`config.mk`:
```
export PLATFORM = asap7
export DESIGN_NAME = quad_decoder
export DESIGN_NICKNAME = d
export VERILOG_FILES = /design/src/rtl/quad_decoder.sv
export SDC_FILE = /design/constraint.sdc
export NUM_CORES = 1
export LEC_CHECK = 0
export ABC_AREA = 1
export BUFFER_PORTS_ARGS = -buffer_cell BUFx3_ASAP7_75t_R
export CAP_MARGIN = 20
export CORE_UTILIZATION = 39
export CORNER = WC
export DETAILED_ROUTE_END_ITERATION = 12
export PLACE_DENSITY = 0.7
export SETUP_SLACK_MARGIN = 10.0
export SYNTH_ARGS = -nofsm -noshare
export SYNTH_HDL_FRONTEND = slang
export SYNTH_SLANG_ARGS = --single-unit
```
`constraint.sdc`:
```
# times in ps, capacitances in fF
create_clock -name clk -period 1130 [get_ports clk]
set_clock_uncertainty 20 [all_clocks]
set_input_delay 113 -clock clk [delete_from_list [all_inputs] [get_ports clk]]
set_output_delay 113 -clock clk [all_outputs]
set_load 1 [all_outputs]
```
`src/rtl/quad_decoder.sv`:
```
// Quadrature decoder: synchronises A/B phases, decodes steps, keeps a wrapping up/down position count.
// Latency: an input change stable before edge k appears on count/step/err after edge k+SYNC_STAGES.
// Backpressure: none; each A/B state must be held >= 1 clk after synchronisation or it may alias as illegal.
module quad_decoder #(
    parameter int WIDTH       = 8,
    parameter int SYNC_STAGES = 2
) (
    input  logic             clk,
    input  logic             rst,
    input  logic             a_in,
    input  logic             b_in,
    input  logic             enable,
    input  logic             clear,
    output logic [WIDTH-1:0] count,
    output logic             step,
    output logic             dir,
    output logic             err,
    output logic             err_flag
);

    // Decoding stays off until the synchronisers and prev register hold real samples.
    localparam int GUARD = SYNC_STAGES + 1;
    localparam int IW    = $clog2(GUARD + 1);

    logic [SYNC_STAGES-1:0] a_sync_q, a_sync_d;
    logic [SYNC_STAGES-1:0] b_sync_q, b_sync_d;
    logic [1:0]             prev_q, prev_d;
    logic [IW-1:0]          init_cnt_q, init_cnt_d;
    logic [WIDTH-1:0]       count_q, count_d;
    logic                   step_q, step_d;
    logic                   dir_q, dir_d;
    logic                   err_q, err_d;
    logic                   err_flag_q, err_flag_d;

    logic [1:0] cur;
    logic       active;
    logic       up_tr;
    logic       dn_tr;
    logic       bad_tr;

    assign cur    = {a_sync_q[SYNC_STAGES-1], b_sync_q[SYNC_STAGES-1]};
    assign active = (init_cnt_q == IW'(GUARD));

    // Synchroniser shift, prev tracking and saturating init-guard counter.
    always_comb begin
        a_sync_d   = {a_sync_q[SYNC_STAGES-2:0], a_in};
        b_sync_d   = {b_sync_q[SYNC_STAGES-2:0], b_in};
        prev_d     = cur;
        init_cnt_d = active ? init_cnt_q : init_cnt_q + IW'(1);
    end

    // Classify the prev -> cur transition; the up sequence is 00 -> 10 -> 11 -> 01 -> 00.
    always_comb begin
        up_tr  = 1'b0;
        dn_tr  = 1'b0;
        bad_tr = 1'b0;
        case ({prev_q, cur})
            4'b00_10, 4'b10_11, 4'b11_01, 4'b01_00: up_tr  = 1'b1;
            4'b00_01, 4'b01_11, 4'b11_10, 4'b10_00: dn_tr  = 1'b1;
            4'b00_11, 4'b11_00, 4'b10_01, 4'b01_10: bad_tr = 1'b1;
            default: ;
        endcase
    end

    // Count/step/dir/err updates; clear overrides any same-cycle count change and the sticky flag.
    always_comb begin
        count_d    = count_q;
        step_d     = 1'b0;
        dir_d      = dir_q;
        err_d      = 1'b0;
        err_flag_d = err_flag_q;
        if (active) begin
            if (bad_tr) begin
                err_d      = 1'b1;
                err_flag_d = 1'b1;
            end
            if (enable && up_tr) begin
                count_d = count_q + WIDTH'(1);
                dir_d   = 1'b1;
                step_d  = 1'b1;
            end else if (enable && dn_tr) begin
                count_d = count_q - WIDTH'(1);
                dir_d   = 1'b0;
                step_d  = 1'b1;
            end
        end
        if (clear) begin
            count_d    = '0;
            err_flag_d = 1'b0;
            step_d     = 1'b0;
            dir_d      = dir_q;
        end
    end

    // State registers with asynchronous reset.
    always_ff @(posedge clk or posedge rst) begin
        if (rst) begin
            a_sync_q   <= '0;
            b_sync_q   <= '0;
            prev_q     <= '0;
            init_cnt_q <= '0;
            count_q    <= '0;
            step_q     <= 1'b0;
            dir_q      <= 1'b0;
            err_q      <= 1'b0;
            err_flag_q <= 1'b0;
        end else begin
            a_sync_q   <= a_sync_d;
            b_sync_q   <= b_sync_d;
            prev_q     <= prev_d;
            init_cnt_q <= init_cnt_d;
            count_q    <= count_d;
            step_q     <= step_d;
            dir_q      <= dir_d;
            err_q      <= err_d;
            err_flag_q <= err_flag_d;
        end
    end

    assign count    = count_q;
    assign step     = step_q;
    assign dir      = dir_q;
    assign err      = err_q;
    assign err_flag = err_flag_q;

endmodule

```
==> results of run 1 <==
## flip-flops by register name (all words and copies together) (netlist names)
signal      cells
step            1
a_sync_q        2
init_cnt_q      2
b_sync_q        2
err_flag        1
err             1
prev_q          2
dir             1
count           8
## cell usage in the layout, fill, tap and decap left out, drive strengths merged
cell       instances
AND2               5
AND3               4
AND4               1
AO21               4
AO32               1
AOI21              5
BUF               20
DFFASRHQN         20
FA                 1
INV               30
NAND2             14
NAND3              2
NOR2               8
OA21               4
OAI21             12
OAI22              3
OR2                1
OR3                2
TIEHI             20
XNOR2              1
XOR2               6
## kinds of logic (layout without fill, tap and decap cells)
logic type | after synthesis | count (layout) | share of synthesized area
AND/OR/NAND/NOR | 37 | 37 | 0.210
AO/OA/AOI/OAI | 29 | 29 | 0.191
adder cells (fa/ha/maj) | 1 | 1 | 0.0118
other | 1 | 20 | 0.00253
XOR/XNOR | 7 | 7 | 0.0649
buffers and inverters | 30 | 50 | 0.0818
flip-flops | 20 | 20 | 0.438
## worst max-delay path, cell delays in order (launching register included)
cell and delay [ps]:
DFFASRHQNx1 137, NAND2x1 49, AOI21x1 48, NAND2x2 60, FAx1 41, INVx1 32
OAI21x1 27, NOR2x1 29, NOR2x1 28, AND2x2 35, OAI22x1 20
## report_power, final
group | internal [uW] | total [uW] | switching, uW
logic | 8.76 | 20.0 | 11.1
registers | 14.3 | 15.5 | 1.15
clock network | 2.47 | 7.87 | 5.40
total | 25.5 | 43.3 | 17.6
## layer usage
layer	vias up	routed length, um
M1	443	-
M2	650	110
M3	47	138
M4	11	18
M5	0	13
M6	0	0
M7	-	0
## path summary, 6_finish.rpt
| check | end | startpoint | cells past startpoint | slack, ps |
|---|---|---|---|---|
| max reg2reg | count[4]$_DFFE_PP0P_ | b_sync_q[1]$_DFF_PP0_ | 10 | 574 |
| min in group asynchronous | count[2]$_DFFE_PP0P_ | rst | 2 | 77 |
| max | count[4]$_DFFE_PP0P_ | b_sync_q[1]$_DFF_PP0_ | 10 | 574 |
| min reg2reg | b_sync_q[1]$_DFF_PP0_ | b_sync_q[0]$_DFF_PP0_ | 1 | 46 |
| max in group asynchronous | a_sync_q[0]$_DFF_PP0_ | rst | 2 | 959 |
| min | a_sync_q[0]$_DFF_PP0_ | a_in | 1 | 11 |
## through the flow
| stage | instance area [um^2] | total power (uW) |
|---|---|---|
| 5_1_grt | 21.2 | 45.2 |
| 6_report | 21.2 | 43.3 |
| 4_1_cts | 21.2 | 43.7 |
| 2_1_floorplan | 18.1 | 32.0 |
| 3_5_place_dp | 20.9 | 35.9 |
| 3_3_place_gp | 20.9 | 35.6 |
## area by class of cell
type,count,area (um^2),area share
Multi-Input combinational cell,74,8.25,0.389
Sequential cell,20,7.58,0.357
Timing Repair Buffer,17,1.49,0.0701
Tap cell,48,1.40,0.0659
Inverter,29,1.34,0.0632
Tie cell,20,0.875,0.0412
Clock buffer,3,0.219,0.0103
Clock inverter,1,0.0729,0.00343
==> impl_results.md, run 1 <==
* Status: completed
* Crit path required time at roughly 1200 ps
* Leading area contributor after synthesis: DFFASRHQNx1
* CTS Buffer Depth at 2
* Cts hold-fix bufs at 0
* Slack of the critical path at 574 ps
* Post-synthesis cell type count at 25
* Register area share after synthesis at 0.438
* M4 Resource Use GR at 0.0152
* Final net count at between 150 and 200
* Top-count cell post-synth: INVx1
* Utilization after layout at 0.497
* DR WL/cell at 1.33 um
* Top FF cell, synth: DFFASRHQNx1
* Layout Area Growth over Synthesis at 22.8%
* Die width at 8.66 um
* Final Max Tran Viols at 0
* Largest net degree at the start of global routing at 21
* Period utilization at 0.492
* Core area at between 40 and 50 um^2
* P_leak at 0.198 uW
* Site Rows at 24
* Port bufs at 17
* Finish-stage setup viols at 0
* Min-delay worst type: in2reg
* CTS H-Tree Depth at 1
* Total CTS buffers at 3
* Post-CTS Resized at 0
* Min Tclk post-route at 556 ps
* Worst setup SP type: flip-flop
* Clock Latency Late Sink at 71 ps
* Critical Path Fanout Max at 10
* Root buf cell: BUFx2
* Placed cell count at ~210
* Synthesis Warnings at 1
* GRT overflow at 0
* Worst hold margin at approximately 11 ps
* Crit end category: flip-flop
* Syn Inst Count at 125
* Routing usage on M3 at 0.101
* # IOs at 18
* Number of remaining DRC errors at 0
* First-pass DRT Iterations at 2
* Crit Path Category: reg2reg
* First-pass GRT wire length at 487 um
* FMAX at 1800 MHz
* Crit path DAT at 578 ps
* PD cells at 2040 nW/um^2
* Yosys reg bits at 20
* Die height at 8.66 um
* DR vias at between 1000 and 1500
* CTS tree: done
* Max Cap Viol at 0
* Postcts setup bufs at 0
* Count of filler cells inserted in the layout at 244
* Routing usage on M2 at 0.107
* Initial DRC Count at 15
* Top cells by count, synth: INVx1, DFFASRHQNx1, OAI21x1
* DP HPWL at 225 um
* Top cell type's share of synthesized area at 0.438
* Gr usage total at 0.0507
* Die area at 75.0 um^2
* Drt via density at 5.43
* Routed Antenna Nets at 0
* Antenna cells at 0
* Busiest grt layer: M2
* Hold Violations, Final at 0
* GP Congestion at roughly 0.48
* Peak supply drop at 0.451 mV
* Mapped Area at between 15 and 20 um^2
* Slew HR at 0.196
* Mean area per synthesized cell at 0.138 um^2
* Fraction of registers with async set/reset at 1.00
* Least-Margin Pin Slew at 257 ps
* Clk pin slew, worst setup/hold paths at ~56 ps
* Final setup TNS at 0 ps
* Vias in the first global route at 1136
* Starting Density at 0.405
* RSZ-0062 raised after global routing: false
* Clk sink count at 20
* Pre-CTS setup slack at 578 ps
* Share of layout cells above drive strength 1 at 0.274
* Total Wirelength at approximately 280 um
* Non-Filler Instances at ~210
* Largest cells by area after synthesis: DFFASRHQNx1, OAI21x1, INVx1
Note: power is estimated with default switching activity, not from simulation.
==> inputs of run 2 (changes only) <==
- clock period: 1130 -> 560 ps (I/O delays scaled with it)
==> run 2 against run 1 <==
Effect of this change: final cell count increased by 2.8%; sequential share of layout area decreased by 0.88 points; clock power increased by 140%; largest cell class unchanged; first-iteration DRC count increased by 40%; highest routed layer unchanged; critical endpoint unchanged.
==> impl_results.md, run 2 (same netlist as run 1, synthesis figures left out) <==
* Status: completed
* Cell Int Power at 55.9 uW (+120%)
* Hold Violations, Final at 0 (unchanged)
* First-pass DRT Iterations at 2 (unchanged)
* CTS H-Tree Depth at 1 (unchanged)
* Flop pwr share at 0.343 (-0.014)
* Initial DRC Count at 21 (+6)
* Postcts setup bufs at 0 (unchanged)
* Crit path required time at 579 ps (-573 ps)
* Period utilization at 0.936 (+0.444)
* Most common cell after layout, fill and taps aside: INVx1
* Clk sink count at 20 (unchanged)
* Clock power frac at 0.211 (+0.029)
* Crit Path Category: reg2reg
* Post-CTS Resized at 0 (unchanged)
* PD cells at 4170 nW/um^2 (+100%)
* FMAX at 1910 MHz (+6.1%)
* Most frequent cells in the layout: INVx1, DFFASRHQNx1, TIEHIx1, BUFx3, OAI21x1
* Total CTS buffers at 3 (unchanged)
* CP Buf/Inv Count at 1 (unchanged)
* Slack of the critical path at 36.0 ps (-538 ps)
* Critical Path Most Common Cell: NOR2x1
* Switch share at 0.383 (-0.0241)
* Layout Area Growth over Synthesis at 25.9%
* Root buf cell: BUFx2
* Least-Margin Pin Slew at 262 ps (+4.92 ps)
* Site Rows at 24 (unchanged)
* Die height at 8.66 um (unchanged)
* Starting Density at 0.405 (unchanged)
* Finish-stage setup viols at 0 (unchanged)
* CP startpoint: b_sync_q[1]$_DFF_PP0_
* Die width at 8.66 um (unchanged)
* Slowest cell on crit path: DFFASRHQNx1
* First-pass GRT wire length at 481 um (-1.2%)
* Drt via density at 5.27 (-3.0%)
* Die area at 75.0 um^2 (unchanged)
* Crit-path leading delay family: simple AND/OR/NAND/NOR gates
* Max incr delay on CP at 136 ps (about the same)
* Core area at 42.7 um^2 (unchanged)
* Total Wirelength at 281 um (unchanged)
* Number of remaining DRC errors at 0 (unchanged)
* Worst setup SP type: flip-flop
* Critical Path Fanout Max at 10 (unchanged)
* # IOs at 18 (unchanged)
* DP HPWL at 225 um (+0.13%)
* CTS tree: done
* Crit path DAT at 543 ps (-35 ps)
* DR vias at 1148 (-0.26%)
* Routed Antenna Nets at 0 (unchanged)
* Crit-path cells: NAND2x1 > AOI21x1 > NAND2x2 > FAx1 > INVx1 > OAI21x1 > NOR2x1 > NOR2x1 > AND2x2 > OAI22x1
* Pre-CTS setup slack at 40.8 ps (-537 ps)
* Hold Startpoint: a_in
* Gr usage total at 0.0501 (-0.000557)
* Cts hold-fix bufs at 5 (+5)
* Max reg flops at 8 (unchanged)
* R2R Path Start: b_sync_q[1]$_DFF_PP0_
* Total power at 90.8 uW (+110%)
* RSZ-0062 raised after global routing: false
* Max Cap Viol at 0 (unchanged)
* Largest net degree at the start of global routing at 21 (unchanged)
* GRT overflow at 0 (unchanged)
* Clock Latency Late Sink at 68 ps (-3 ps)
* Non-Filler Instances at 218 (+2.8%)
* Final setup TNS at 0 ps (unchanged)
* Share of layout cells above drive strength 1 at 0.300 (+0.0256)
* Clk pin slew, worst setup/hold paths at 53 ps (-2 ps)
* Worst hold margin at 8.41 ps (-2.40 ps)
* Sw power at 34.7 uW (+97%)
* Final Max Tran Viols at 0 (unchanged)
* Vias in the first global route at 1085 (-4.5%)
* P_leak at 0.206 uW (+4.2%)
* Antenna cells at 0 (unchanged)
* Final net count at 178 (+3.5%)
* Crit end category: flip-flop
* Placed cell count at 209 (+0.48%)
* Combinational Power Share at 0.446 (-0.015)
* Min Tclk post-route at 524 ps (-31.8 ps)
* CTS Buffer Depth at 2 (unchanged)
* Min-delay worst type: in2reg
* Port bufs at 17 (unchanged)
* GP Congestion at 0.476 (-0.10%)
* Peak supply drop at 0.910 mV (+100%)
* DR WL/cell at 1.29 um (-2.8%)
* Slew HR at 0.180 (-0.0154)
run 2: changes by cell type in the layout (fill, tap and decap cells not counted), sizes merged:
cell	before	now
BUF	20	27
INV	30	29
run 2: final timing paths:
path | cells after the start | endpoint | slack [ps]
worst max-delay path | 10 | count[4]$_DFFE_PP0P_ | 36
worst min-delay path | 3 | a_sync_q[0]$_DFF_PP0_ | 8
worst max register to register | 10 | count[4]$_DFFE_PP0P_ | 36
worst min register to register | 1 | b_sync_q[1]$_DFF_PP0_ | 46
max in group asynchronous | 2 | a_sync_q[0]$_DFF_PP0_ | 443
min in group asynchronous | 2 | init_cnt_q[0]$_DFFE_PP0N_ | 25
run 2: per-layer routing:
metal / wire length [um] / GRT usage / part of all wire
M2: 114 / 0.114 / 0.41
M3: 140 / 0.0955 / 0.50
M4: 19 / 0.0180 / 0.068
M5: 7 / 0.0177 / 0.025
M6: 0 / 0 / 0
M7: 0 / 0 / 0
run 2: power groups by stage:
stage	Combinational [uW]	Clock, uW	Sequential [uW]
2_1_floorplan	32.7	0	31.6
3_3_place_gp	39.9	0	31.8
3_5_place_dp	40.3	0	31.9
4_1_cts	40.9	19.6	31.2
5_1_grt	42.9	20.5	31.4
6_report	40.5	19.2	31.1
run 2: worst register-to-register path, stage by stage, from the launching register on:
cell and delay (ps):
DFFASRHQNx1 136, NAND2x1 48, AOI21x1 34, NAND2x2 50
FAx1 41, INVx1 31, OAI21x1 25, NOR2x1 27
NOR2x1 26, AND2x2 35, OAI22x1 21
run 2: cell type report:
type | count | area [um^2]
Tap cell | 48 | 1.40
Multi-Input combinational cell | 74 | 8.25
Fill cell | 250 | 20.9
Clock buffer | 4 | 0.394
Timing Repair Buffer | 23 | 1.92
Tie cell | 20 | 0.875
Sequential cell | 20 | 7.58
Inverter | 29 | 1.34
run 2: through the flow:
| step | area (um^2) | util |
|---|---|---|
| floorplan | 18.1 | - |
| global placement | 21.0 | 0.492 |
| detailed placement | 21.0 | 0.492 |
| CTS | 21.8 | 0.510 |
| global route | 21.8 | 0.510 |
| finish | 21.8 | 0.510 |
==> inputs of run 3 (changes only) <==
- MAX_ROUTING_LAYER: not set -> M5
- SKIP_LAST_GASP: not set -> 1
==> run 3 against run 2 <==
Effect of this change: first-iteration DRC count rose by 14%; register-to-register slack got worse by 3 ps; utilization rose by 0.27 points.
==> impl_results.md, run 3 (same netlist as run 1, synthesis figures left out) <==
* Period utilization at 0.941 (+0.00484)
* Die area at 75.0 um^2 (unchanged)
* Slack of the critical path at 33.3 ps (-2.71 ps)
* Port bufs at 17 (unchanged)
* Routed Antenna Nets at 0 (unchanged)
* PD cells at 4010 nW/um^2 (-3.8%)
* Max reg flops at 8 (unchanged)
* P_leak at 0.207 uW (+0.29%)
* Status: completed
* RSZ-0062 raised after global routing: false
* DR WL/cell at 1.29 um (+0.40%)
* Layout Area Growth over Synthesis at 26.6%
* Crit end category: flip-flop
* DP HPWL at 224 um (-0.67%)
* Final Max Tran Viols at 0 (unchanged)
* GP Congestion at 0.510 (+7.1%)
* # IOs at 18 (unchanged)
* Min-delay worst type: in2reg
* Starting Density at 0.405 (unchanged)
* Critical Path Fanout Max at 10 (unchanged)
* Crit Path Category: reg2reg
* Largest net degree at the start of global routing at 21 (unchanged)
* Total Wirelength at 286 um (+1.8%)
* Core area at 42.7 um^2 (unchanged)
* Peak supply drop at 0.878 mV (-3.4%)
* CTS H-Tree Depth at 1 (unchanged)
* Clk sink count at 20 (unchanged)
* Die width at 8.66 um (unchanged)
* Final net count at 181 (+1.7%)
* Count of filler cells inserted in the layout at 235 (-6.0%)
* Crit path required time at 582 ps (+3 ps)
* Finish-stage setup viols at 0 (unchanged)
* Die height at 8.66 um (unchanged)
* Least-Margin Pin Slew at 266 ps (+4.03 ps)
* Clk pin slew, worst setup/hold paths at 59 ps (+6 ps)
* Gr usage total at 0.0661 (+0.0159)
* Root buf cell: BUFx2
* Initial DRC Count at 24 (+14%)
* Worst setup SP type: flip-flop
* CTS tree: done
* Slew HR at 0.168 (-0.0126)
* Crit path DAT at 549 ps (+6 ps)
* First-pass GRT wire length at 485 um (+0.83%)
* Vias in the first global route at 1109 (+2.2%)
* FMAX at 1900 MHz (-0.51%)
* Site Rows at 24 (unchanged)
* Drt via density at 5.27 (+0.10%)
* Max Cap Viol at 0 (unchanged)
* Share of layout cells above drive strength 1 at 0.312 (+0.0121)
* Most frequent cells in the layout: INVx1, DFFASRHQNx1, TIEHIx1, BUFx3
* Final setup TNS at 0 ps (unchanged)
* Number of remaining DRC errors at 0 (unchanged)
* Min Tclk post-route at 527 ps (+2.71 ps)
* Antenna cells at 0 (unchanged)
* Post-CTS Resized at 0 (unchanged)
* Hold Violations, Final at 0 (unchanged)
* Clock Latency Late Sink at 71 ps (+2 ps)
* CTS Buffer Depth at 2 (unchanged)
* Total CTS buffers at 3 (unchanged)
* Most common cell after layout, fill and taps aside: INVx1
* GRT overflow at 0 (unchanged)
* Pre-CTS setup slack at 38.4 ps (-2.36 ps)
* First-pass DRT Iterations at 2 (unchanged)
* DR vias at 1165 (+1.5%)
## run 3: cell types whose count changed in the layout (fill, tap and decap cells not counted), sizes merged
| cell | delta |
|---|---|
| BUF | +2 |
| INV | +1 |
## run 3: worst max-delay path, cell delays in order, from the launching register on
cell	delay, ps
DFFASRHQNx1	136
NAND2x1	48
AOI21x1	34
NAND2x2	51
FAx1	41
INVx1	31
OAI21x1	25
NOR2x1	27
NOR2x1	26
AND2x2	35
OAI22x1	20
## run 3: path summary, 6_finish.rpt
kind	from	endpoint	slack (ps)	cells past startpoint
min	clear	step$_DFF_PP0_	8	3
min in group asynchronous	rst	dir$_DFFE_PP0P_	23	2
max in group asynchronous	rst	b_sync_q[0]$_DFF_PP0_	443	2
max	b_sync_q[1]$_DFF_PP0_	count[4]$_DFFE_PP0P_	33	10
max reg2reg	b_sync_q[1]$_DFF_PP0_	count[4]$_DFFE_PP0P_	33	10
min reg2reg	b_sync_q[0]$_DFF_PP0_	b_sync_q[1]$_DFF_PP0_	46	1
## run 3: timing repair
action                                  in CTS  in global routing
hold buffers                                 5                  2
hold endpoints to repair                     4                  2
setup buffers                                0                  1
endpoints found under the setup margin       0                  1
## run 3: stage by stage
step / util / cells / power [uW] / cell area (um^2) / hold slack (ps)
after floorplan: - / 144 / 64.3 / 18.1 / 17.1
after global placement: 0.492 / 209 / 71.7 / 21.0 / 40.6
final: 0.513 / 221 / 87.8 / 21.9 / 8.45
after global routing: 0.513 / 221 / 91.7 / 21.9 / 10.8
after detailed placement: 0.492 / 209 / 72.1 / 21.0 / 40.7
after CTS: 0.508 / 218 / 88.3 / 21.7 / 2.25
## run 3: final cells by class
cell class	instances	area (um^2)	area share
clock inverters	1	0.0729	0.00333
clock buffers	3	0.219	0.00999
inverters	29	1.34	0.0613
flip-flops and latches	20	7.58	0.346
multi-input cells	74	8.25	0.377
repair buffers	26	2.14	0.0979
tie cells	20	0.875	0.0400
well taps	48	1.40	0.0640
## run 3: power breakdown
group	switching (uW)	leakage (uW)	total (uW)	internal, uW
logic	22.3	0.157	40.7	18.3
registers	2.29	0.0455	31.1	28.8
clock network	11.0	0.00389	16.0	4.98
total	35.6	0.207	87.8	52.0
## run 3: per-layer routing
metal	routed length (um)	global-route usage	vias to the layer above
M7	0	-	-
M6	0	-	0
M5	9	0.0177	0
M4	17	0.0125	13
M3	142	0.0976	45
M2	117	0.119	646
M1	-	-	461
